Note: the PDK is modified. The flow below ran on ASAP7 with modified .lib files, in which the cells' delays, pin capacitances and power were randomly rescaled. The results are therefore not those of the original ASAP7. The other PDK files (.lef, .gds, wire RC) are unchanged.

==> config.mk <==
export PLATFORM = asap7
export DESIGN_NAME = seg7_scan_mux
export DESIGN_NICKNAME = d
export VERILOG_FILES = /design/src/rtl/seg7_pkg.sv /design/src/rtl/seg7_scan_mux_hex_to_seg7.sv /design/src/rtl/seg7_scan_mux.sv
export SDC_FILE = /design/constraint.sdc
export NUM_CORES = 1
export LEC_CHECK = 0
export BC_NLDM_LIB_FILES = /design/modified/asap7sc7p5t_AO_RVT_FF_nldm_211120.lib /design/modified/asap7sc7p5t_INVBUF_RVT_FF_nldm_220122.lib /design/modified/asap7sc7p5t_OA_RVT_FF_nldm_211120.lib /design/modified/asap7sc7p5t_SIMPLE_RVT_FF_nldm_211120.lib /design/modified/asap7sc7p5t_SEQ_RVT_FF_nldm_220123.lib
export BUFFER_PORTS_ARGS = -buffer_cell BUFx2_ASAP7_75t_R
export CORE_MARGIN = 1
export CORE_UTILIZATION = 34
export CORNER = BC
export CTS_BUF_LIST = BUFx16f_ASAP7_75t_R
export DETAILED_ROUTE_END_ITERATION = 8
export GPL_ROUTABILITY_DRIVEN = 0
export PLACE_DENSITY_LB_ADDON = 0.2
export SLEW_MARGIN = 10
export SYNTH_ARGS = -nofsm -noshare
export SYNTH_HDL_FRONTEND = slang
export SYNTH_SLANG_ARGS = --single-unit
==> constraint.sdc <==
# times in ps, capacitances in fF
create_clock -name clk -period 640 [get_ports clk]
set_input_delay 160 -clock clk [delete_from_list [all_inputs] [get_ports clk]]
set_output_delay 160 -clock clk [all_outputs]
set_load 1 [all_outputs]
==> src/rtl/seg7_pkg.sv <==
// Shared constants and types for the 7-segment display path.
// Segment codes are active-low, ordered gfedcba.
package seg7_pkg;

    localparam logic [6:0] SEG_BLANK = 7'h7F;
    localparam logic [3:0] AN_OFF    = 4'hF;

    typedef logic [1:0] digit_idx_t;

    localparam logic [6:0] HEX_SEG [16] = '{
        7'h40, 7'h79, 7'h24, 7'h30,
        7'h19, 7'h12, 7'h02, 7'h78,
        7'h00, 7'h10, 7'h08, 7'h03,
        7'h46, 7'h21, 7'h06, 7'h0E
    };

endpackage

==> src/rtl/seg7_scan_mux_hex_to_seg7.sv <==
// Combinational hex nibble to active-low 7-segment decoder.
// Also used by the single-digit counter blocks.
module hex_to_seg7
    import seg7_pkg::*;
(
    input  logic [3:0] nibble,
    output logic [6:0] seg
);

    always_comb begin
        seg = HEX_SEG[nibble];
    end

endmodule

==> src/rtl/seg7_scan_mux.sv <==
// Four-digit time-multiplexed 7-segment driver with frame-coherent shadow
// registers, per-slot anode guard time and optional leading-zero blanking.
module seg7_scan_mux
    import seg7_pkg::*;
#(
    parameter int SCAN_DIV = 50000,
    parameter int GUARD    = 16,
    parameter bit BLANK_LZ = 1'b1
) (
    input  logic        clk,
    input  logic        clear_n,
    input  logic [15:0] value,
    input  logic [3:0]  dp_in,
    input  logic [3:0]  digit_en,
    output logic [3:0]  AN,
    output logic [7:0]  CA,
    output logic        frame_tick
);

    localparam int PW = $clog2(SCAN_DIV);

    logic [PW-1:0] presc_q, presc_d;
    digit_idx_t    idx_q, idx_d;
    logic [15:0]   shadow_val_q, shadow_val_d;
    logic [3:0]    shadow_dp_q, shadow_dp_d;
    logic [3:0]    shadow_en_q, shadow_en_d;
    logic          primed_q, primed_d;
    logic [3:0]    an_q, an_d;
    logic [7:0]    ca_q, ca_d;
    logic          frame_tick_q, frame_tick_d;

    logic          scan_tick;
    logic          load_evt;
    digit_idx_t    top;
    logic          blank;
    logic [3:0]    cur_nibble;
    logic [6:0]    dec_seg;

    hex_to_seg7 u_dec (
        .nibble (cur_nibble),
        .seg    (dec_seg)
    );

    always_comb begin
        scan_tick = (presc_q == PW'(SCAN_DIV - 1));
        load_evt  = !primed_q || (scan_tick && (idx_q == 2'd3));

        presc_d      = scan_tick ? '0 : presc_q + 1'b1;
        idx_d        = scan_tick ? idx_q + 2'd1 : idx_q;
        shadow_val_d = load_evt ? value    : shadow_val_q;
        shadow_dp_d  = load_evt ? dp_in    : shadow_dp_q;
        shadow_en_d  = load_evt ? digit_en : shadow_en_q;
        primed_d     = 1'b1;
        frame_tick_d = load_evt;
    end

    // Highest nonzero nibble decides which leading digits go dark; digit 0 always shows.
    always_comb begin
        top = 2'd0;
        for (int k = 1; k < 4; k++) begin
            if (shadow_val_q[4*k +: 4] != 4'h0) begin
                top = digit_idx_t'(k);
            end
        end
        blank      = BLANK_LZ && (idx_q > top);
        cur_nibble = shadow_val_q[{idx_q, 2'b00} +: 4];
    end

    always_comb begin
        if ((presc_q >= PW'(GUARD)) && shadow_en_q[idx_q]) begin
            an_d = ~(4'b0001 << idx_q);
        end else begin
            an_d = AN_OFF;
        end
        ca_d = {~shadow_dp_q[idx_q], (blank ? SEG_BLANK : dec_seg)};
    end

    always_ff @(posedge clk) begin
        if (!clear_n) begin
            presc_q      <= '0;
            idx_q        <= 2'd0;
            shadow_val_q <= 16'h0000;
            shadow_dp_q  <= 4'h0;
            shadow_en_q  <= 4'h0;
            primed_q     <= 1'b0;
            an_q         <= AN_OFF;
            ca_q         <= 8'hFF;
            frame_tick_q <= 1'b0;
        end else begin
            presc_q      <= presc_d;
            idx_q        <= idx_d;
            shadow_val_q <= shadow_val_d;
            shadow_dp_q  <= shadow_dp_d;
            shadow_en_q  <= shadow_en_d;
            primed_q     <= primed_d;
            an_q         <= an_d;
            ca_q         <= ca_d;
            frame_tick_q <= frame_tick_d;
        end
    end

    assign AN         = an_q;
    assign CA         = ca_q;
    assign frame_tick = frame_tick_q;

endmodule

==> asap7_excerpts/config.mk <==
# Excerpt of asap7/config.mk
# The design's config.mk overrides what is set with ?=.
export DONT_USE_CELLS          = *x1p*_ASAP7* *xp*_ASAP7*
export DONT_USE_CELLS          += SDF* ICG*
export MIN_ROUTING_LAYER       ?= M2
export MIN_CLK_ROUTING_LAYER   ?= M4
export MAX_ROUTING_LAYER       ?= M7
==> asap7_excerpts/tech.lef <==
# Excerpt of asap7/lef/asap7_tech_1x_201209.lef
LAYER M2
  TYPE ROUTING ;
  DIRECTION HORIZONTAL ;
  WIDTH 0.018 ;
  PITCH 0.045 0.036 ;
END M2
LAYER M3
  TYPE ROUTING ;
  DIRECTION VERTICAL ;
  PITCH 0.036 ;
  WIDTH 0.018 ;
END M3
LAYER M4
  TYPE ROUTING ;
  DIRECTION HORIZONTAL ;
  PITCH 0.048 ;
  WIDTH 0.024 ;
END M4
LAYER M5
  TYPE ROUTING ;
  DIRECTION VERTICAL ;
  PITCH 0.048 ;
  WIDTH 0.024 ;
END M5
LAYER M6
  TYPE ROUTING ;
  DIRECTION HORIZONTAL ;
  PITCH 0.064 ;
  WIDTH 0.032 ;
END M6
LAYER M7
  TYPE ROUTING ;
  DIRECTION VERTICAL ;
  PITCH 0.064 ;
  WIDTH 0.032 ;
  TYPE ROUTING ;
  DIRECTION VERTICAL ;
END M7
# Excerpt of asap7/lef/asap7sc7p5t_28_R_1x_220121a.lef
SITE asap7sc7p5t
  CLASS CORE ;
  SIZE 0.054 BY 0.270 ;
END asap7sc7p5t
==> asap7_excerpts/setRC.tcl <==
# Excerpt of asap7/setRC.tcl
# kohm/um and fF/um, for estimates until the routed wires are extracted.
set_layer_rc -layer M2 -resistance 4.62311E-02 -capacitance 1.84542E-01
set_layer_rc -layer M3 -resistance 3.63251E-02 -capacitance 1.53955E-01
set_layer_rc -layer M4 -resistance 2.03083E-02 -capacitance 1.89434E-01
set_layer_rc -layer M5 -resistance 1.93005E-02 -capacitance 1.71593E-01
set_layer_rc -layer M6 -resistance 1.18619E-02 -capacitance 1.76146E-01
set_layer_rc -layer M7 -resistance 1.25311E-02 -capacitance 1.47030E-01
set_wire_rc -signal -resistance 3.23151E-02 -capacitance 1.73323E-01
set_wire_rc -clock -resistance 5.13971E-02 -capacitance 1.44549E-01
==> asap7_excerpts/modified/cells.lib <==
/* modified .lib (not the original values) */
/* An excerpt, not the whole library; the values are the modified ones that the flow read. It holds,
   for a selection of cell families, the type with the most instances after synthesis of the first
   run. Some cells of the worst setup path after layout of the first run are included. Some of that
   path's arcs have their delay table, with only the index points near the path's slews and loads.
   The other tables are samples, cut to their first index points. Units and nominal conditions, the
   same in each file, are given once. Everything else is left out. */
/* /design/modified/asap7sc7p5t_AO_RVT_FF_nldm_211120.lib (modified) */
library (asap7sc7p5t_AO_RVT_FF_nldm_211120) {
  delay_model : table_lookup;
  capacitive_load_unit (1,ff);
  leakage_power_unit : "1pW";
  time_unit : "1ps";
  voltage_unit : "1V";
  input_threshold_pct_fall : 50;
  input_threshold_pct_rise : 50;
  nom_voltage : 0.77;
  output_threshold_pct_fall : 50;
  output_threshold_pct_rise : 50;
  slew_lower_threshold_pct_fall : 10;
  slew_lower_threshold_pct_rise : 10;
  slew_upper_threshold_pct_fall : 90;
  slew_upper_threshold_pct_rise : 90;
  lu_table_template (delay_template_7x7_x1) {
    variable_1 : input_net_transition;
    variable_2 : total_output_net_capacitance;
  }
  cell (AO21x1_ASAP7_75t_R) {
    area : 0.08748;
    leakage_power () {
      value : 98.4181;
    }
    pin (Y) {
      direction : output;
      function : "(A1 * A2) + (B)";
      timing () {
        related_pin : "A1";
        timing_sense : positive_unate;
        timing_type : combinational;
        cell_rise (delay_template_7x7_x1) {
          index_1 ("5, 10, 20");
          index_2 ("0.72, 1.44");
          values ( \
            "16.9816, 20.1143", \
            "18.1907, 21.3286", \
            "20.1927, 23.388" \
          );
        }
      }
    }
    pin (A1) {
      direction : input;
      capacitance : 0.78121;
      rise_capacitance : 0.78121;
      fall_capacitance : 0.770612;
    }
    pin (A2) {
      direction : input;
      capacitance : 0.799058;
      rise_capacitance : 0.799058;
      fall_capacitance : 0.798841;
    }
    pin (B) {
      direction : input;
      capacitance : 0.799423;
      rise_capacitance : 0.789791;
      fall_capacitance : 0.799423;
    }
  }
}
/* /design/modified/asap7sc7p5t_INVBUF_RVT_FF_nldm_220122.lib (modified) */
library (asap7sc7p5t_INVBUF_RVT_FF_nldm_211120) {
  lu_table_template (delay_template_7x7_x1) {
    variable_1 : input_net_transition;
    variable_2 : total_output_net_capacitance;
  }
  cell (BUFx2_ASAP7_75t_R) {
    area : 0.0729;
    leakage_power () {
      value : 167.869;
    }
    pin (Y) {
      direction : output;
      function : "A";
    }
    pin (A) {
      direction : input;
      capacitance : 0.478945;
      rise_capacitance : 0.478945;
      fall_capacitance : 0.478666;
    }
  }
  cell (BUFx3_ASAP7_75t_R) {
    area : 0.08748;
    pin (Y) {
      direction : output;
      function : "A";
      timing () {
        related_pin : "A";
        timing_sense : positive_unate;
        timing_type : combinational;
        cell_fall (delay_template_7x7_x1) {
          index_1 ("160, 320");
          index_2 ("5.76, 11.52, 23.04");
          values ( \
            "56.4766, 63.5758, 75.9732", \
            "74.5974, 82.27, 95.1609" \
          );
        }
      }
    }
    pin (A) {
      direction : input;
      capacitance : 0.575616;
      rise_capacitance : 0.575494;
      fall_capacitance : 0.575616;
    }
  }
  cell (INVx1_ASAP7_75t_R) {
    area : 0.04374;
    leakage_power () {
      value : 37.5086;
    }
    pin (Y) {
      direction : output;
      function : "!A";
      timing () {
        related_pin : "A";
        timing_sense : negative_unate;
        timing_type : combinational;
        cell_rise (delay_template_7x7_x1) {
          index_1 ("5, 10, 20");
          index_2 ("0.72, 1.44");
          values ( \
            "4.89066, 6.75026", \
            "6.28242, 8.33379", \
            "8.25202, 10.9769" \
          );
        }
      }
    }
    pin (A) {
      direction : input;
      capacitance : 0.69739;
      rise_capacitance : 0.697352;
      fall_capacitance : 0.69739;
    }
  }
}
/* /design/modified/asap7sc7p5t_OA_RVT_FF_nldm_211120.lib (modified) */
library (asap7sc7p5t_OA_RVT_FF_nldm_211120) {
  lu_table_template (delay_template_7x7_x1) {
    variable_1 : input_net_transition;
    variable_2 : total_output_net_capacitance;
  }
  power_lut_template (power_template_7x7_x1) {
    variable_1 : input_transition_time;
    variable_2 : total_output_net_capacitance;
  }
  cell (OA211x2_ASAP7_75t_R) {
    area : 0.11664;
    leakage_power () {
      value : 125.252;
    }
    pin (Y) {
      direction : output;
      function : "(A1 * B * C) + (A2 * B * C)";
      internal_power () {
        related_pin : "C";
        when : "(!A1 * A2 * B)";
        rise_power (power_template_7x7_x1) {
          index_1 ("5, 10, 20");
          index_2 ("1.44, 2.88, 5.76");
          values ( \
            "0.222521, 0.228338, 0.237292", \
            "0.220458, 0.226078, 0.235109", \
            "0.217896, 0.222645, 0.225414" \
          );
        }
      }
    }
    pin (A1) {
      direction : input;
      capacitance : 0.459991;
      rise_capacitance : 0.456143;
      fall_capacitance : 0.459991;
    }
    pin (A2) {
      direction : input;
      capacitance : 0.484856;
      rise_capacitance : 0.484557;
      fall_capacitance : 0.484856;
    }
    pin (B) {
      direction : input;
      capacitance : 0.371464;
      rise_capacitance : 0.371464;
      fall_capacitance : 0.365747;
    }
    pin (C) {
      direction : input;
      capacitance : 0.380172;
      rise_capacitance : 0.380172;
      fall_capacitance : 0.373271;
    }
  }
  cell (OA31x2_ASAP7_75t_R) {
    area : 0.2187;
    pin (Y) {
      direction : output;
      function : "(A1 * B1) + (A2 * B1) + (A3 * B1)";
      timing () {
        related_pin : "A1";
        timing_sense : positive_unate;
        timing_type : combinational;
        cell_fall (delay_template_7x7_x1) {
          index_1 ("10, 20, 40, 80");
          index_2 ("23.04, 46.08, 92.16");
          values ( \
            "69.2059, 109.69, 190.394", \
            "71.6497, 112.088, 192.788", \
            "75.53, 115.986, 196.678", \
            "81.487, 122.198, 202.849" \
          );
        }
      }
    }
    pin (A1) {
      direction : input;
      capacitance : 0.83033;
      rise_capacitance : 0.814921;
      fall_capacitance : 0.83033;
    }
    pin (A2) {
      direction : input;
      capacitance : 0.833991;
      rise_capacitance : 0.820466;
      fall_capacitance : 0.833991;
    }
    pin (A3) {
      direction : input;
      capacitance : 0.984886;
      rise_capacitance : 0.984886;
      fall_capacitance : 0.983535;
    }
    pin (B1) {
      direction : input;
      capacitance : 0.472739;
      rise_capacitance : 0.472739;
      fall_capacitance : 0.466344;
    }
  }
}
/* /design/modified/asap7sc7p5t_SIMPLE_RVT_FF_nldm_211120.lib (modified) */
library (asap7sc7p5t_SIMPLE_RVT_FF_nldm_250407) {
  lu_table_template (delay_template_7x7) {
    variable_1 : input_net_transition;
    variable_2 : total_output_net_capacitance;
  }
  power_lut_template (power_template_7x7) {
    variable_1 : input_transition_time;
    variable_2 : total_output_net_capacitance;
  }
  cell (AND2x2_ASAP7_75t_R) {
    area : 0.08748;
    cell_leakage_power : 166.329;
    leakage_power () {
      value : 166.329;
    }
    pin (Y) {
      direction : output;
      function : "(A * B)";
    }
    pin (A) {
      direction : input;
      capacitance : 0.678632;
      rise_capacitance : 0.678632;
      fall_capacitance : 0.665083;
    }
    pin (B) {
      direction : input;
      capacitance : 0.692413;
      rise_capacitance : 0.691367;
      fall_capacitance : 0.692413;
    }
  }
  cell (AND4x2_ASAP7_75t_R) {
    area : 0.11664;
    pin (Y) {
      direction : output;
      function : "(A * B * C * D)";
      timing () {
        related_pin : "B";
        timing_sense : positive_unate;
        timing_type : combinational;
        cell_rise (delay_template_7x7) {
          index_1 ("40, 80");
          index_2 ("2.88, 5.76");
          values ( \
            "58.6459, 67.6261", \
            "68.1069, 77.1979" \
          );
        }
      }
    }
    pin (A) {
      direction : input;
      capacitance : 0.788218;
      rise_capacitance : 0.786922;
      fall_capacitance : 0.788218;
    }
    pin (B) {
      direction : input;
      capacitance : 0.73637;
      rise_capacitance : 0.73637;
      fall_capacitance : 0.723259;
    }
    pin (C) {
      direction : input;
      capacitance : 0.73364;
      rise_capacitance : 0.73364;
      fall_capacitance : 0.720104;
    }
    pin (D) {
      direction : input;
      capacitance : 0.754918;
      rise_capacitance : 0.754918;
      fall_capacitance : 0.740245;
    }
  }
  cell (MAJx2_ASAP7_75t_R) {
    area : 0.13122;
    cell_leakage_power : 270.061;
    leakage_power () {
      value : 270.061;
    }
    pin (Y) {
      direction : output;
      function : "(A * B) + (A * C) + (B * C)";
      timing () {
        related_pin : "A";
        timing_sense : positive_unate;
        timing_type : combinational;
        cell_rise (delay_template_7x7) {
          index_1 ("5, 10, 20");
          index_2 ("1.44, 2.88, 5.76");
          values ( \
            "18.2529, 21.0769, 25.9079", \
            "19.8393, 22.6589, 27.4781", \
            "22.9774, 25.7886, 30.5966" \
          );
        }
      }
    }
    pin (A) {
      direction : input;
      capacitance : 0.745901;
      rise_capacitance : 0.745901;
      fall_capacitance : 0.745555;
    }
    pin (B) {
      direction : input;
      capacitance : 1.41329;
      rise_capacitance : 1.4008;
      fall_capacitance : 1.41329;
    }
    pin (C) {
      direction : input;
      capacitance : 1.21708;
      rise_capacitance : 1.2142;
      fall_capacitance : 1.21708;
    }
  }
  cell (NAND2x1_ASAP7_75t_R) {
    area : 0.08748;
    cell_leakage_power : 175.255;
    leakage_power () {
      value : 175.255;
    }
    pin (Y) {
      direction : output;
      function : "(!A) + (!B)";
      timing () {
        related_pin : "B";
        timing_sense : negative_unate;
        timing_type : combinational;
        cell_rise (delay_template_7x7) {
          index_1 ("40, 80");
          index_2 ("0.72, 1.44");
          values ( \
            "22.3939, 28.5432", \
            "30.6593, 38.7563" \
          );
        }
      }
      internal_power () {
        related_pin : "B";
        rise_power (power_template_7x7) {
          index_1 ("5, 10");
          index_2 ("0.72, 1.44, 2.88");
          values ( \
            "0.32892, 0.359616, 0.387702", \
            "0.299994, 0.326626, 0.357603" \
          );
        }
      }
    }
    pin (A) {
      direction : input;
      capacitance : 1.39188;
      rise_capacitance : 1.39188;
      fall_capacitance : 1.34845;
    }
    pin (B) {
      direction : input;
      capacitance : 1.39391;
      rise_capacitance : 1.39183;
      fall_capacitance : 1.39391;
    }
  }
  cell (NOR2x1_ASAP7_75t_R) {
    area : 0.08748;
    cell_leakage_power : 100.92;
    leakage_power () {
      value : 100.92;
    }
    pin (Y) {
      direction : output;
      function : "(!A * !B)";
      timing () {
        related_pin : "A";
        timing_sense : negative_unate;
        timing_type : combinational;
        cell_rise (delay_template_7x7) {
          index_1 ("5, 10, 20");
          index_2 ("0.72, 1.44, 2.88");
          values ( \
            "10.228, 13.0756, 18.6453", \
            "12.0652, 15.0037, 20.6012", \
            "14.432, 17.9356, 24.1553" \
          );
        }
      }
    }
    pin (A) {
      direction : input;
      capacitance : 1.06765;
      rise_capacitance : 1.0317;
      fall_capacitance : 1.06765;
    }
    pin (B) {
      direction : input;
      capacitance : 1.08211;
      rise_capacitance : 1.08211;
      fall_capacitance : 1.08019;
    }
  }
  cell (OR3x1_ASAP7_75t_R) {
    area : 0.08748;
    cell_leakage_power : 101.201;
    leakage_power () {
      value : 101.201;
    }
    pin (Y) {
      direction : output;
      function : "(A) + (B) + (C)";
      timing () {
        related_pin : "A";
        timing_sense : positive_unate;
        timing_type : combinational;
        cell_rise (delay_template_7x7) {
          index_1 ("5, 10, 20");
          index_2 ("0.72, 1.44");
          values ( \
            "10.5847, 12.7901", \
            "12.0757, 14.2839", \
            "14.1124, 16.3524" \
          );
        }
      }
    }
    pin (A) {
      direction : input;
      capacitance : 0.843267;
      rise_capacitance : 0.843267;
      fall_capacitance : 0.841682;
    }
    pin (B) {
      direction : input;
      capacitance : 0.791011;
      rise_capacitance : 0.775883;
      fall_capacitance : 0.791011;
    }
    pin (C) {
      direction : input;
      capacitance : 0.833686;
      rise_capacitance : 0.81678;
      fall_capacitance : 0.833686;
    }
  }
  cell (XOR2x2_ASAP7_75t_R) {
    area : 0.16038;
    cell_leakage_power : 290.205;
    leakage_power () {
      value : 290.205;
    }
    pin (Y) {
      direction : output;
      function : "(A * !B) + (!A * B)";
      timing () {
        related_pin : "A";
        timing_sense : non_unate;
        timing_type : combinational;
        cell_rise (delay_template_7x7) {
          index_1 ("5, 10, 20");
          index_2 ("1.44, 2.88, 5.76");
          values ( \
            "28.8692, 32.1002, 37.6002", \
            "30.703, 33.9391, 39.4381", \
            "33.8923, 37.1311, 42.6335" \
          );
        }
      }
    }
    pin (A) {
      direction : input;
      capacitance : 1.2647;
      rise_capacitance : 1.16677;
      fall_capacitance : 1.2647;
    }
    pin (B) {
      direction : input;
      capacitance : 1.37381;
      rise_capacitance : 1.37381;
      fall_capacitance : 1.3655;
    }
  }
}
/* /design/modified/asap7sc7p5t_SEQ_RVT_FF_nldm_220123.lib (modified) */
library (asap7sc7p5t_SEQ_RVT_FF_nldm_220123) {
  lu_table_template (delay_template_7x7) {
    variable_1 : input_net_transition;
    variable_2 : total_output_net_capacitance;
  }
  power_lut_template (passive_power_template_7x1) {
    variable_1 : input_transition_time;
  }
  cell (DFFHQNx1_ASAP7_75t_R) {
    area : 0.2916;
    leakage_power () {
      value : 293.861;
    }
    pin (QN) {
      direction : output;
      function : "IQN";
      timing () {
        related_pin : "CLK";
        timing_sense : non_unate;
        timing_type : rising_edge;
        cell_rise (delay_template_7x7) {
          index_1 ("10, 20");
          index_2 ("2.88, 5.76");
          values ( \
            "78.4485, 94.7126", \
            "83.0738, 99.3041" \
          );
        }
      }
    }
    pin (CLK) {
      direction : input;
      capacitance : 0.490689;
      rise_capacitance : 0.486402;
      fall_capacitance : 0.490689;
      internal_power () {
        when : "(!D * !QN)";
        fall_power (passive_power_template_7x1) {
          index_1 ("5, 10, 20");
          values ( \
            "0.846728, 0.839893, 0.83381" \
          );
        }
      }
    }
    pin (D) {
      direction : input;
      capacitance : 0.584069;
      rise_capacitance : 0.584069;
      fall_capacitance : 0.582101;
    }
    ff (IQN,IQNN) {
      clocked_on : "CLK";
      next_state : "!D";
    }
  }
}
(results with the modified .lib)
; ---- Word level (Yosys, flattened, before mapping)
; Memories as Yosys holds them, arrays and structs flattened. A register that Yosys moved wholly into a read port is not among the register bits.
; Index checks and enable logic that the tools add are counted.
[word_totals]
in_bits = 26
mem_bits_ro = 112
word_cells = 41
memories = 1
register_bits = 49
output_inout_bits = 13
[classes]
add_sub_neg = 2
mux = 8
bitwise_logic = 4
n_eq_ne = 2
n_lt_le_gt_ge = 3
n_shift = 2
n_reduce_logical = 10
[mem_list]
columns = memory, depth, word_bits, read_ports, rd_ports_with_merged_regs, write_ports, line
row1 = (no name shown), 16, 7, 1, 1, 0, seg7_scan_mux_hex_to_seg7.sv:11  ; seg = HEX_SEG[nibble];
[op_table]
columns = op, n
row1 = $add A16 B1 Y16 const B, 1
row2 = $eq A16 B16 Y1 const B, 1
row3 = $ge A16 B5 Y1 const B, 1
row4 = $shiftx A16 B5 Y4, 1
row5 = $reduce_bool A4 Y1, 3
row6 = $not A4 Y5, 1
row7 = $bmux W1 S2, 2
row8 = $mux W1, 4
row9 = $mux W2, 2
row10 = $not A4 Y4, 1
row11 = $reduce_or A2 Y1, 2
row12 = $shl A1 B2 Y4 const A, 1
row13 = $lt A2 B3 Y1 const B, 1
row14 = $add A2 B1 Y2 const B, 1
row15 = $eq A2 B2 Y1 const B, 1
row16 = $gt A2 B2 Y1, 1
row17 = $logic_and A1 B1 Y1, 2
row18 = $not A1 Y1, 2
row19 = $reduce_and A2 Y1, 1
row20 = $logic_not A1 Y1, 1
row21 = $logic_or A1 B1 Y1, 1

; ---- Logic depth before layout (Yosys ltp)
; Gate-level depths: netlist of the first run.
[depth]
depth_word = 6
depth_mapped = 8
depth_no_buf = 5

; ---- By module
; From an unflattened synthesis of the first run, not the netlist that was laid out.
[hier_totals]
hier_cells = 365
area_unflattened_um2 = 45.737
[by_module_without_submodules]
columns = module, area_per_inst_um2, cells_each, seq_area_each_um2, instances
row1 = seg7_scan_mux, 42.005, 331, 16.330, 1
row2 = hex_to_seg7, 3.732, 34, 0.000, 1

; ---- Worst setup path before layout of the first run
; OpenSTA, ideal clock, no wires.
[synth_timing]
path_kind = flip-flop to flip-flop
from = reg presc_q[13]
to = reg shadow_val_q[4]
stages_incl_launch_ff = 8
synth_period_minus_slack_ps = 322.1
t_required_ps = 613.2
setup_ps = 26.8
t_arrival_ps = 295.4
n_path_buf = 3
path_slack_ps = 317.9
cell_sequence = DFFHQNx1 -> AND3x1 -> NAND2x2 -> OA31x2 -> BUFx12f -> BUFx6f -> OA211x2 -> BUFx3
[synth_between]
elab_chain_len = 3
[synth_lines]
columns = element, line
row1 = from (decl), seg7_scan_mux.sv:22  ; logic [PW-1:0] presc_q, presc_d;
row2 = from (signal assigned), seg7_scan_mux.sv:90  ; presc_q <= presc_d;
row3 = $eq A16 B16 Y1, seg7_scan_mux.sv:45  ; scan_tick = (presc_q == PW'(SCAN_DIV - 1));
row4 = $logic_and A1 B1 Y1, seg7_scan_mux.sv:46  ; load_evt = !primed_q || (scan_tick && (idx_q == 2'd3));
row5 = $logic_or A1 B1 Y1, seg7_scan_mux.sv:46
row6 = to (signal assigned), seg7_scan_mux.sv:92  ; shadow_val_q <= shadow_val_d;
row7 = to (decl), seg7_scan_mux.sv:24  ; logic [15:0] shadow_val_q, shadow_val_d;
; No other way between the ends.
; A chain may end at the register's enable or synchronous reset.

; ---- Final worst setup path of the first run
[layout_timing]
from = reg presc_q[7]
to = reg shadow_val_q[8]
; Same word-level chain as after synthesis.

; ---- Use of the excerpt's cells after synthesis of the first run
[synth_cells_by_type]
columns = cell_type, n, area_um2
row1 = DFFHQNx1, 56, 16.330
row2 = NAND2x1, 40, 3.499
row3 = OA211x2, 33, 3.849
row4 = BUFx2, 28, 2.041
row5 = INVx1, 23, 1.006
row6 = BUFx3, 17, 1.487
row7 = AND2x2, 14, 1.225
row8 = OR3x1, 10, 0.875
row9 = AO21x1, 8, 0.700
row10 = XOR2x2, 3, 0.481
row11 = NOR2x1, 3, 0.262
row12 = OA31x2, 1, 0.219
row13 = MAJx2, 1, 0.131
row14 = AND4x2, 1, 0.117
row15 = types not in the excerpt (20), 75, 9.725
row16 = all cells, 313, 41.947

; ---- Slew, load and delay along the final worst setup path of the first run
; Extracted parasitics: loads include the wires, and delays are computed at the effective capacitance, not at the whole load.
[layout_path_start]
path_kind = flip-flop to flip-flop
launch_clock_arrival_ps = 41.8
[layout_path_arcs]
columns = cell_type, arc, edge_in_out, input_wire_delay_ps, input_slew_ps, load_fF, arc_delay_ps
row1 = DFFHQNx1, CLK -> QN, rise -> rise, 0.0, 12.1, 5.43, 93.7
row2 = AND4x2, B -> Y, rise -> rise, 0.2, 73.1, 3.67, 68.8
row3 = NAND2x2, A -> Y, rise -> fall, 0.5, 33.7, 3.44, 19.3
row4 = OA31x2, A1 -> Y, fall -> fall, 0.2, 31.5, 36.17, 86.4
row5 = BUFx3, A -> Y, fall -> fall, 20.2, 168.0, 16.89, 69.5
row6 = NAND2x1, B -> Y, fall -> rise, 2.3, 48.0, 0.47, 21.8
row7 = OA211x2, B -> Y, rise -> rise, 0.0, 29.5, 0.64, 34.9
[layout_path_end]
t_arrival_ps = 459.6
t_required_ps = 667.2
path_slack_ps = 207.6

(results with the modified .lib)
==> results of run 1 <==
-- cells by family (layout without fill, tap and decap cells) --
kind of cell / Yosys count / in the layout / synth area share
AO/OA/AOI/OAI: 70 / 70 / 0.223
XOR/XNOR: 4 / 4 / 0.0153
adder cells (fa/ha/maj): 1 / 1 / 0.00313
buffers and inverters: 75 / 69 / 0.135
flip-flops: 56 / 56 / 0.389
AND/OR/NAND/NOR: 107 / 107 / 0.234
-- metrics by stage --
stage / area (um2) / instances
after floorplan: 41.9 / 313
after global placement: 42.6 / 381
after detailed placement: 42.6 / 381
after CTS: 44.3 / 387
after global routing: 44.3 / 387
final: 44.3 / 387
-- power by group through the flow --
| stage | clock (uW) | combinational (uW) | sequential, uW |
|---|---|---|---|
| finish | 142 | 39.3 | 167 |
| CTS | 143 | 39.5 | 167 |
| global route | 148 | 41.0 | 167 |
| global placement | 0 | 39.3 | 172 |
| floorplan | 0 | 41.4 | 169 |
| detailed placement | 0 | 39.4 | 172 |
-- layout by cell type, fill, tap and decap left out, types with 6 or more instances in the layout --
cell type   n
INVx1      23
AO21x1      8
OA211x2    33
AO211x2     7
NAND2x1    40
OR2x2       8
AND3x1     14
DFFHQNx1   56
OR3x1      10
AND2x2     14
BUFx2      38
AOI211x1    6
-- area by class of cell --
class                           count  share of cell area
Inverter                           23              0.0227
Clock buffer                        5              0.0362
Timing Repair Buffer               40              0.0665
Multi-Input combinational cell    182               0.451
Tap cell                           80              0.0527
Sequential cell                    56               0.369
Clock inverter                      1             0.00165
-- how the worst max path moves through the flow --
stage	start	end	cells past startpoint
after floorplan	presc_q[13]$_SDFF_PP0_	shadow_val_q[4]$_SDFFE_PN0P_	7
after global placement	presc_q[7]$_SDFF_PP0_	shadow_val_q[8]$_SDFFE_PN0P_	6
after detailed placement	presc_q[7]$_SDFF_PP0_	shadow_val_q[0]$_SDFFE_PN0P_	6
after CTS	presc_q[7]$_SDFF_PP0_	shadow_val_q[0]$_SDFFE_PN0P_	6
after global routing	presc_q[7]$_SDFF_PP0_	shadow_val_q[8]$_SDFFE_PN0P_	6
final	presc_q[7]$_SDFF_PP0_	shadow_val_q[8]$_SDFFE_PN0P_	6
-- sequential cells by signal (all words and copies together), names as in the netlist --
name,count
AN,4
frame_tick,1
shadow_en_q,4
shadow_dp_q,4
shadow_val_q,16
primed_q,1
CA,8
presc_q,16
idx_q,2
-- layer usage --
metal | wire length (um) | up-vias | track usage
M1 | - | 1044 | -
M2 | 316 | 1331 | 0.125
M3 | 273 | 95 | 0.0834
M4 | 50 | 18 | 0.0211
M5 | 18 | 0 | 0.0157
M6 | 0 | 0 | 0
M7 | 0 | - | 0
==> results by stage, run 1 <==
Setup path:
- In this run the critical register-to-register path is launched from presc_q[7]$_SDFF_PP0_.
- The cell count of the worst reg-to-reg path is 6.
- The worst setup path is launched from a register.
- The register-to-register setup slack is 208 ps.
- The slowest stage of the critical path is the DFFHQNx1 cell.
- The count of buffering cells on the critical path with inverters included is 1.
- The critical path goes through AND4x2 > NAND2x2 > OA31x2 > BUFx3 > NAND2x1 > OA211x2.
- The endpoint kind of the worst setup timing path is a register.
- By startpoint and endpoint, the worst setup path is classified as reg2reg.
- The longest individual stage delay on the worst path is 94 ps.
- STA puts the critical path data required time at 667 ps.
- The endpoint of the most critical register-to-register path is shadow_val_q[8]$_SDFFE_PN0P_.
- Of all nets on the critical path, the largest fanout is 33.
- At the worst endpoint, the arrival time is 460 ps.
- The gate family responsible for the most delay along the worst path is compound AO/OA/AOI/OAI gates.

Job:
- The total of max-cap violations is 0.

STA:
- For the pin with the worst max-slew slack, the measured transition is 193 ps.
- Setup repair after global routing left no endpoint under its margin.
- The worst clock skew on the final layout is 2.50 ps.
- Setup slack closes at 208 ps.
- The number of endpoints failing setup at the final stage is 0.
- The hold violation total from the final report came to 0.
- In the finished design, the share of the clock period the worst path needs comes to 0.676.
- Headroom to the max-slew limit came out at 0.396.
- The setup TNS is 0 ps.
- Final hold analysis gives a worst-case slack of 77.0 ps.
- Timing would allow up to 2310 MHz.
- The smallest clock period supported by the final layout is computed as 432 ps.
- The max-slew violation total from the final report is 0.

Power:
- In this run the power density over the cells is 7860 mW/mm2.
- The share of total power dissipated in combinational logic is 0.113.
- The worst voltage drop across the vdd grid is 2.27 mV.
- The internal power of the cells totals 281 uW.
- The switching component of the power is 66.6 uW.
- The portion of total power attributed to sequential cells is 0.480.
- The share of total power dissipated in the clock network is 0.407.
- In this run the static leakage power is 0.0471 uW.
- The switching share of power is 0.191.
- The overall power consumption is 348 uW.

Clock network:
- TritonCTS created 5 clock buffers.
- The TritonCTS clock tree is built.
- The maximum root-to-sink buffer count is 2.
- The clock latency of the later-clocked register in the worst-skew pair is 43 ps.
- Post-CTS repair changed the size of 0 cells.
- The cell sitting at the root of the clock tree is a BUFx16f.
- Clock-pin slew was measured on the worst setup and hold paths at 12 ps.
- The clock tree synthesis step divided the H-tree into 2 levels.
- The TritonCTS sink count is 56.
- The post-CTS repair timing setup buffer count is 0.
- Hold repair after CTS inserted 0 buffers.

Detailed routing:
- The detailed router finished its first iteration with 67 violations.
- Detailed routing inserted a total of 2488 vias.
- After detailed routing, the average wire length per cell comes to 1.70 um.
- In the routed design, unresolved DRC markers number 0.
- Dividing the detail-routed via count by the number of cells gives 6.43.
- The detail route stage leaves a number of antenna-violating nets equal to 0.
- The sum of routed wire length over all layers is 657 um.
- The pre-antenna-repair detailed-routing pass consisted of 2 iterations.

Worst hold path:
- The worst hold path startpoint is presc_q[10]$_SDFF_PP0_.
- The tightest min-delay check is of the reg2reg type.
- The path with the worst hold slack has its endpoint at presc_q[10]$_SDFF_PP0_.
- Along the worst hold path, the cell count comes to 1.

Yosys:
- The share of synthesized area occupied by flip-flops and latches is 0.389.
- The distinct cell type count of the synthesized netlist is 34.
- The share of flip-flops with an asynchronous set or reset after synthesis is 0.
- The post-synthesis net count is 339.
- The count of warnings emitted by yosys is 1.
- The leading register cell type out of synthesis is DFFHQNx1.
- The instance count of the mapped netlist is 313.
- Of the post-synthesis cell area, the dominant cell type holds 0.389.
- DFFHQNx1 is the most common cell in the netlist.
- Synthesis inferred 56 register bits.
- A synthesized cell averages 0.134 um2.
- The biggest area contributor in the post-synthesis netlist is DFFHQNx1.
- Sorting the synthesized cells by how often they occur yields 56 x DFFHQNx1, 40 x NAND2x1, 33 x OA211x2, 28 x BUFx2, 23 x INVx1.
- By area the synthesized netlist is led by DFFHQNx1 39%, OA211x2 9.2%, NAND2x1 8.3%, BUFx2 4.9%, AO211x2 3.9%.
- The synthesized cell area is 41.9 um2.

Final layout:
- For this run, the share of the core covered by cells in the final layout is 0.370.
- The fraction of layout cells with a size suffix above 1 is 0.388.
- Summing all multi-input logic gate instances after layout gives 20.0 um2.
- The number of nets in the layout is 334.
- The signed area change from the synthesized netlist to the final layout is 5.53%.
- The filler cell count is 583.
- The sequential standard cell area is 16.3 um2.
- The total inserted antenna cells is 0.

Die:
- The initial core utilization is 0.351.
- In this run the horizontal extent of the chip is 13.1 um.
- The die is 13.1 um tall.
- The initialized floorplan defines 40 standard-cell rows.
- The overall die area is 172 um2.
- The boundary pin count is 39.
- The core region is 120 um2.

Global routing:
- In the global route stage, overall resource usage came out at 0.0494.
- Entering global routing, the biggest net connects 34 pins.
- The first global-routing pass estimated 1.08 mm of wire.
- The total overflow left after global routing is 0.
- The via count of the first global-routing pass is 2312.

Placed design:
- The pre-CTS setup slack is 213 ps.
- Once detailed placement completed, the half-perimeter wirelength came to 470 um.
- During placement, the flow inserted port buffers numbering 38.

Run status:
- The run finished with clean final reports.
Note: power is estimated with default switching activity, not from simulation.
==> run 2: changes to the inputs <==
clock period = 366 ps   (was 640 ps; I/O delays follow)
(results with the modified .lib)
==> results by stage, run 2 (same netlist as run 1, synthesis figures left out) <==
Run status:
- Result of the run: complete, no violations (unchanged).

Worst hold path:
- The worst min-delay path class is in2reg (was reg2reg).
- The cell count of the worst hold path is 2 (was 1).

STA:
- The post-layout minimum cycle time is 325 ps (was 432 ps).
- The transition time at the pin with the least slew margin is 98.0 ps (was 193 ps).
- The hold violation total from the final report is 0 (unchanged).
- The final setup slack of the worst path is 40.8 ps (was 208 ps).
- Unrepaired setup endpoints after global routing: no (unchanged).
- The setup TNS is 0 ps (unchanged).
- The number of endpoints failing setup at the final stage was 0 (unchanged).
- The max-slew violation total from the final report is 0 (unchanged).
- The worst-case headroom to the max-slew limit is 0.694 (was 0.396).
- The worst clock skew on the final layout was 2.77 ps (was 2.50 ps).
- The achievable clock frequency was 3080 MHz (was 2310 MHz).
- The part of the cycle the worst path needs is 0.888 (was 0.676).

Power:
- The overall power consumption is 615 uW (was 348 uW).
- The cell area power density is 13500 mW/mm2 (was 7860 mW/mm2).
- The leakage power summed over all cells is 0.0508 uW (was 0.0471 uW).
- The worst voltage drop across the vdd grid came to 4.19 mV (was 2.27 mV).

Clock network:
- The maximum root-to-sink buffer count is 2 (unchanged).
- The depth of the CTS H-tree is 2 (unchanged).
- The cell at the root of the clock tree is BUFx16f (unchanged).
- The number of resized instances in the post-cts repair step was 0 (unchanged).
- The TritonCTS sink count is 56 (unchanged).
- The clock input transition at the sequential cells of the worst setup and hold paths came to 15 ps (was 12 ps).
- The number of buffers inserted by hold repair at cts is 0 (unchanged).
- The post-CTS repair timing setup buffer count is 0 (unchanged).
- The total clock buffers created by CTS is 5 (unchanged).
- The TritonCTS clock tree is built (unchanged).
- The clock latency of the later-clocked register in the worst-skew pair is 43 ps (about the same).

Die:
- The overall die area is 172 um2 (unchanged).
- The number of core rows is 40 (unchanged).
- The vertical die dimension came to 13.1 um (unchanged).
- The x dimension of the die is 13.1 um (unchanged).
- The boundary pin count is 39 (unchanged).
- The placeable core area was 120 um2 (unchanged).
- The initial core utilization came to 0.351 (unchanged).

Global routing:
- The pin count of the biggest net entering global routing came to 31 (was 34).
- The via count of the first global-routing pass is 2345 (was 2312).
- The wire length of the first global-routing pass came to 1.07 mm (was 1.08 mm).
- The total grt overflow was 0 (unchanged).
- The overall global routing resource usage is 0.0492 (was 0.0494).

Final layout:
- The most common cell after layout, fill and taps aside is DFFHQNx1 (unchanged).
- The signed area change from the synthesized netlist to the final layout is 8.90% (was 5.53%).
- The filler cell count is 584 (was 583).
- Highest-count cells in the layout ignoring fill and taps: 56 x DFFHQNx1, 40 x NAND2x1, 38 x BUFx2, 33 x OA211x2, 25 x INVx1 (was 56 x DFFHQNx1, 40 x NAND2x1, 38 x BUFx2, 33 x OA211x2, 23 x INVx1).
- The number of nets in the layout is 347 (was 334).
- The total inserted antenna cells was 0 (unchanged).
- The fraction of layout cells with a size suffix above 1 is 0.410 (was 0.388).

Detailed routing:
- The remaining routing DRC violations was 0 (unchanged).
- The average vias per placed instance is 6.28 (was 6.43).
- The total number of vias is 2523 (was 2488).
- The routed wire length per instance came to 1.64 um (was 1.70 um).
- The number of nets still failing antenna checks after routing is 0 (unchanged).
- The routed wire length on M4 is 48 um (was 50 um).
- The iteration count of the initial detailed-routing pass was 3 (was 2).
- The wire length on M2 is 323 um (was 316 um).
- The uppermost signal routing layer after detailed routing is M5 (unchanged).
- The M3 wirelength from detailed routing is 272 um (was 273 um).
- The violation count after the first detailed-route iteration is 83 (was 67).
- The sum of routed wire length over all layers came to 661 um (was 657 um).

Setup path:
- The critical path depth in cells was 5 (was 6).
- The critical setup path kind is reg2reg (unchanged).
- The count of buffering cells on the critical path with inverters included is 1 (unchanged).
- The cell count of the worst reg-to-reg path came to 5 (was 6).
- The worst-path cell with the longest stage delay is OA211x2 (was DFFHQNx1).
- The endpoint kind of the worst setup timing path was a register (unchanged).
- The largest fanout on the critical path is 12 (was 33).
- The arrival time reported for the critical path endpoint came to 353 ps (was 460 ps).
- Cell chain of the critical path: INVx1 > OA211x2 > NOR2x1 > AND2x2 > AO221x1 (was AND4x2 > NAND2x2 > OA31x2 > BUFx3 > NAND2x1 > OA211x2).
- The gate family responsible for the most delay along the worst path is compound AO/OA/AOI/OAI gates (unchanged).
- The required time reported for the critical path endpoint is 394 ps (was 667 ps).
- The longest individual stage delay on the worst path came to 74 ps (was 94 ps).
- The critical path startpoint category is a register (unchanged).

Placed design:
- The half-perimeter wire length after placement is 486 um (was 470 um).
- The pre-CTS setup slack is 35.2 ps (was 213 ps).
- The count of input and output buffers was 38 (unchanged).

Job:
- The total of max-cap violations was 0 (unchanged).
-- run 2: final cells by class --
class	instances	area [um2]	area share
clock buffer	5	1.60	0.0351
clock inverter	3	0.175	0.00383
inverter	23	1.01	0.0220
multi-input combinational	182	20.0	0.437
sequential	56	16.3	0.357
tap	80	2.33	0.0511
timing repair buffer	53	4.26	0.0932
-- run 2: layer usage --
layer,vias up,track usage
M4,18,0.0208
M2,1352,0.125
M7,-,0
M6,0,0
M3,81,0.0827
M1,1072,-
M5,0,0.0152
-- run 2: final timing paths --
path	end	startpoint	slack (ps)
worst max-delay path	CA[5]$_SDFF_PP1_	idx_q[1]$_SDFFE_PN0P_	41
worst min-delay path	shadow_dp_q[1]$_SDFFE_PN0P_	dp_in[1]	72
worst max register to register	CA[5]$_SDFF_PP1_	idx_q[1]$_SDFFE_PN0P_	41
worst min register to register	presc_q[10]$_SDFF_PP0_	presc_q[10]$_SDFF_PP0_	86
-- run 2: report_power, final --
group          total, uW  switching [uW]  internal [uW]
Combinational       71.6            28.7           42.9
Clock                253            81.8            171
Sequential           291            9.82            281
Total                615             120            495
-- run 2: per-stage QoR --
step,hold slack (ps),area (um2),utilization,cells
floorplan,73.0,41.9,-,313
global placement,85.0,43.9,0.367,394
detailed placement,84.0,43.9,0.367,394
CTS,72.0,45.7,0.382,402
global route,70.5,45.7,0.382,402
finish,72.4,45.7,0.382,402
==> run 3: changes to the inputs <==
BUFFER_PORTS_ARGS = default   (was -buffer_cell BUFx2_ASAP7_75t_R)
CORE_ASPECT_RATIO = 1.25   (was default)
DONT_BUFFER_PORTS = 1   (was default)
(results with the modified .lib)
==> results by stage, run 3 (same netlist as run 1, synthesis figures left out) <==
Run status:
- Result of the run: complete, no violations (unchanged).

Power:
- The proportion of power drawn by combinational gates is 0.096 (was 0.116).
- The clock network power share is 0.424 (was 0.411).
- The portion of total power attributed to sequential cells came to 0.480 (was 0.473).
- The internal power of the cells came to 486 uW (was 495 uW).
- The switching share of power is 0.197 (was 0.196).
- The leakage power summed over all cells is 0.0470 uW (was 0.0508 uW).
- The worst voltage drop across the vdd grid came to 4.08 mV (was 4.19 mV).
- The switching component of the power was 119 uW (was 120 uW).
- The cell area power density was 14000 mW/mm2 (was 13500 mW/mm2).

Detailed routing:
- The remaining routing DRC violations is 0 (unchanged).
- The total number of vias is 2352 (was 2523).
- The routed wire length per instance is 1.80 um (was 1.64 um).
- The iteration count of the initial detailed-routing pass came to 3 (unchanged).
- The number of nets still failing antenna checks after routing is 0 (unchanged).
- The sum of routed wire length over all layers is 672 um (was 661 um).
- The average vias per placed instance was 6.31 (was 6.28).
- The violation count after the first detailed-route iteration came to 73 (was 83).

STA:
- The post-layout minimum cycle time is 328 ps (was 325 ps).
- The final setup slack of the worst path is 38.5 ps (was 40.8 ps).
- The hold violation total from the final report is 0 (unchanged).
- The worst-case headroom to the max-slew limit is 0.691 (was 0.694).
- The transition time at the pin with the least slew margin was 98.8 ps (was 98.0 ps).
- The worst clock skew on the final layout was 2.76 ps (was 2.77 ps).
- The setup TNS is 0 ps (unchanged).
- Unrepaired setup endpoints after global routing: no (unchanged).
- The part of the cycle the worst path needs is 0.895 (was 0.888).
- The max-slew violation total from the final report is 0 (unchanged).
- The achievable clock frequency is 3050 MHz (was 3080 MHz).
- The number of endpoints failing setup at the final stage is 0 (unchanged).

Die:
- The initial core utilization is 0.349 (was 0.351).
- The boundary pin count is 39 (unchanged).
- The number of core rows was 45 (was 40).
- The overall die area is 172 um2 (about the same).
- The vertical die dimension is 14.4 um (was 13.1 um).
- The placeable core area is 120 um2 (about the same).
- The x dimension of the die was 11.9 um (was 13.1 um).

Final layout:
- The fraction of layout cells with a size suffix above 1 came to 0.332 (was 0.410).
- The filler cell count was 567 (was 584).
- Highest-count cells in the layout ignoring fill and taps: 56 x DFFHQNx1, 40 x NAND2x1, 33 x OA211x2, 24 x INVx1 (was 56 x DFFHQNx1, 40 x NAND2x1, 38 x BUFx2, 33 x OA211x2, 25 x INVx1).
- The area of all placed cells without fillers came to 43.2 um2 (was 45.7 um2).
- The signed area change from the synthesized netlist to the final layout was 3.02% (was 8.90%).
- The final cell utilization of the core is 0.360 (was 0.382).
- The most common cell after layout, fill and taps aside is DFFHQNx1 (unchanged).
- The total inserted antenna cells came to 0 (unchanged).
- The number of nets in the layout is 308 (was 347).

Setup path:
- The arrival time reported for the critical path endpoint is 355 ps (was 353 ps).
- The critical setup path kind is reg2reg (unchanged).
- The endpoint of the most critical register-to-register path is shadow_en_q[2]$_SDFFE_PN0P_ (was CA[5]$_SDFF_PP1_).
- The largest fanout on the critical path came to 18 (was 12).
- The register-to-register setup slack is 38 ps (was 41 ps).
- The required time reported for the critical path endpoint came to 394 ps (about the same).
- The endpoint kind of the worst setup timing path is a register (unchanged).
- The critical path startpoint category is a register (unchanged).
- The launch point of the worst reg-to-reg path is presc_q[2]$_SDFF_PP0_ (was idx_q[1]$_SDFFE_PN0P_).
- The cell count of the worst reg-to-reg path is 6 (was 5).

Clock network:
- The clock latency of the later-clocked register in the worst-skew pair is 43 ps (about the same).
- The maximum root-to-sink buffer count is 2 (unchanged).
- The cell at the root of the clock tree is BUFx16f (unchanged).
- The clock input transition at the sequential cells of the worst setup and hold paths is 14 ps (was 15 ps).
- The TritonCTS clock tree is built (unchanged).
- The TritonCTS sink count is 56 (unchanged).
- The number of buffers inserted by hold repair at cts is 0 (unchanged).
- The depth of the CTS H-tree came to 2 (unchanged).
- The total clock buffers created by CTS came to 5 (unchanged).
- The post-CTS repair timing setup buffer count was 0 (unchanged).
- The number of resized instances in the post-cts repair step was 0 (unchanged).

Worst hold path:
- The worst min-delay path class is in2reg (unchanged).
- The hold-critical path endpoint is primed_q$_DFF_P_ (was shadow_dp_q[1]$_SDFFE_PN0P_).
- The cell count of the worst hold path is 0 (was 2).
- The worst hold path startpoint is clear_n (was dp_in[1]).

Global routing:
- The pin count of the biggest net entering global routing came to 33 (was 31).
- The total grt overflow is 0 (unchanged).
- The via count of the first global-routing pass is 2167 (was 2345).
- The wire length of the first global-routing pass is 1.08 mm (was 1.07 mm).
- The overall global routing resource usage is 0.0495 (was 0.0492).

Placed design:
- The half-perimeter wire length after placement is 513 um (was 486 um).
- The count of input and output buffers is 0 (was 38).
- The pre-CTS setup slack is 33.9 ps (was 35.2 ps).
- The instance area at placement is 41.4 um2 (was 43.9 um2).

Job:
- The total of max-cap violations is 0 (unchanged).
==> run 3: cell types whose count changed in the layout (fill, tap and decap cells not counted), sizes merged <==
cell,previous run,this run
BUF,58,19
==> run 3: how the worst max path moves through the flow <==
stage                                       from  slack [ps]                      endpoint
after CTS                  idx_q[1]$_SDFFE_PN0P_          38              CA[5]$_SDFF_PP1_
after detailed placement   presc_q[4]$_SDFF_PP0_          34   shadow_en_q[2]$_SDFFE_PN0P_
final                      presc_q[2]$_SDFF_PP0_          38   shadow_en_q[2]$_SDFFE_PN0P_
after global routing       presc_q[4]$_SDFF_PP0_          28   shadow_en_q[1]$_SDFFE_PN0P_
after global placement     idx_q[1]$_SDFFE_PN0P_          36              CA[5]$_SDFF_PP1_
after floorplan           presc_q[13]$_SDFF_PP0_          44  shadow_val_q[4]$_SDFFE_PN0P_
==> run 3: area by class of cell <==
type                            count  area [um2]  area share
Multi-Input combinational cell    182        20.0       0.462
Clock buffer                        5        1.60      0.0371
Inverter                           23        1.01      0.0233
Tap cell                           90        2.62      0.0607
Clock inverter                      3       0.219     0.00506
Timing Repair Buffer               14        1.46      0.0337
Sequential cell                    56        16.3       0.378
==> run 3: critical path, stage by stage, from the launching register on <==
cell and delay, ps:
DFFHQNx1 85, OR4x1 45, OR3x1 34, OA31x2 51, BUFx6f 40, NAND2x1 19
OA211x2 35
==> run 3: routing by layer <==
layer | vias up | wire (um) | global-route usage
M3 | 75 | 323 | 0.0946
M1 | 994 | - | -
M6 | 0 | 0 | 0
M7 | - | 0 | 0
M5 | 0 | 31 | 0.0222
M4 | 29 | 61 | 0.0263
M2 | 1254 | 255 | 0.100
==> run 3: through the flow <==
step | power, uW | hold WS, ps | std cells
after global routing | 618 | 26.5 | 373
final | 606 | 28.7 | 373
after detailed placement | 357 | 78.6 | 365
after global placement | 357 | 80.4 | 365
after floorplan | 368 | 73.0 | 313
after CTS | 610 | 28.1 | 373
==> run 3: power groups by stage <==
| stage | Sequential [uW] | Clock [uW] | Combinational [uW] |
|---|---|---|---|
| after CTS | 291 | 260 | 58.6 |
| after floorplan | 296 | 0 | 72.3 |
| after detailed placement | 299 | 0 | 58.4 |
| after global placement | 299 | 0 | 58.2 |
| final | 291 | 257 | 58.3 |
| after global routing | 291 | 266 | 60.9 |
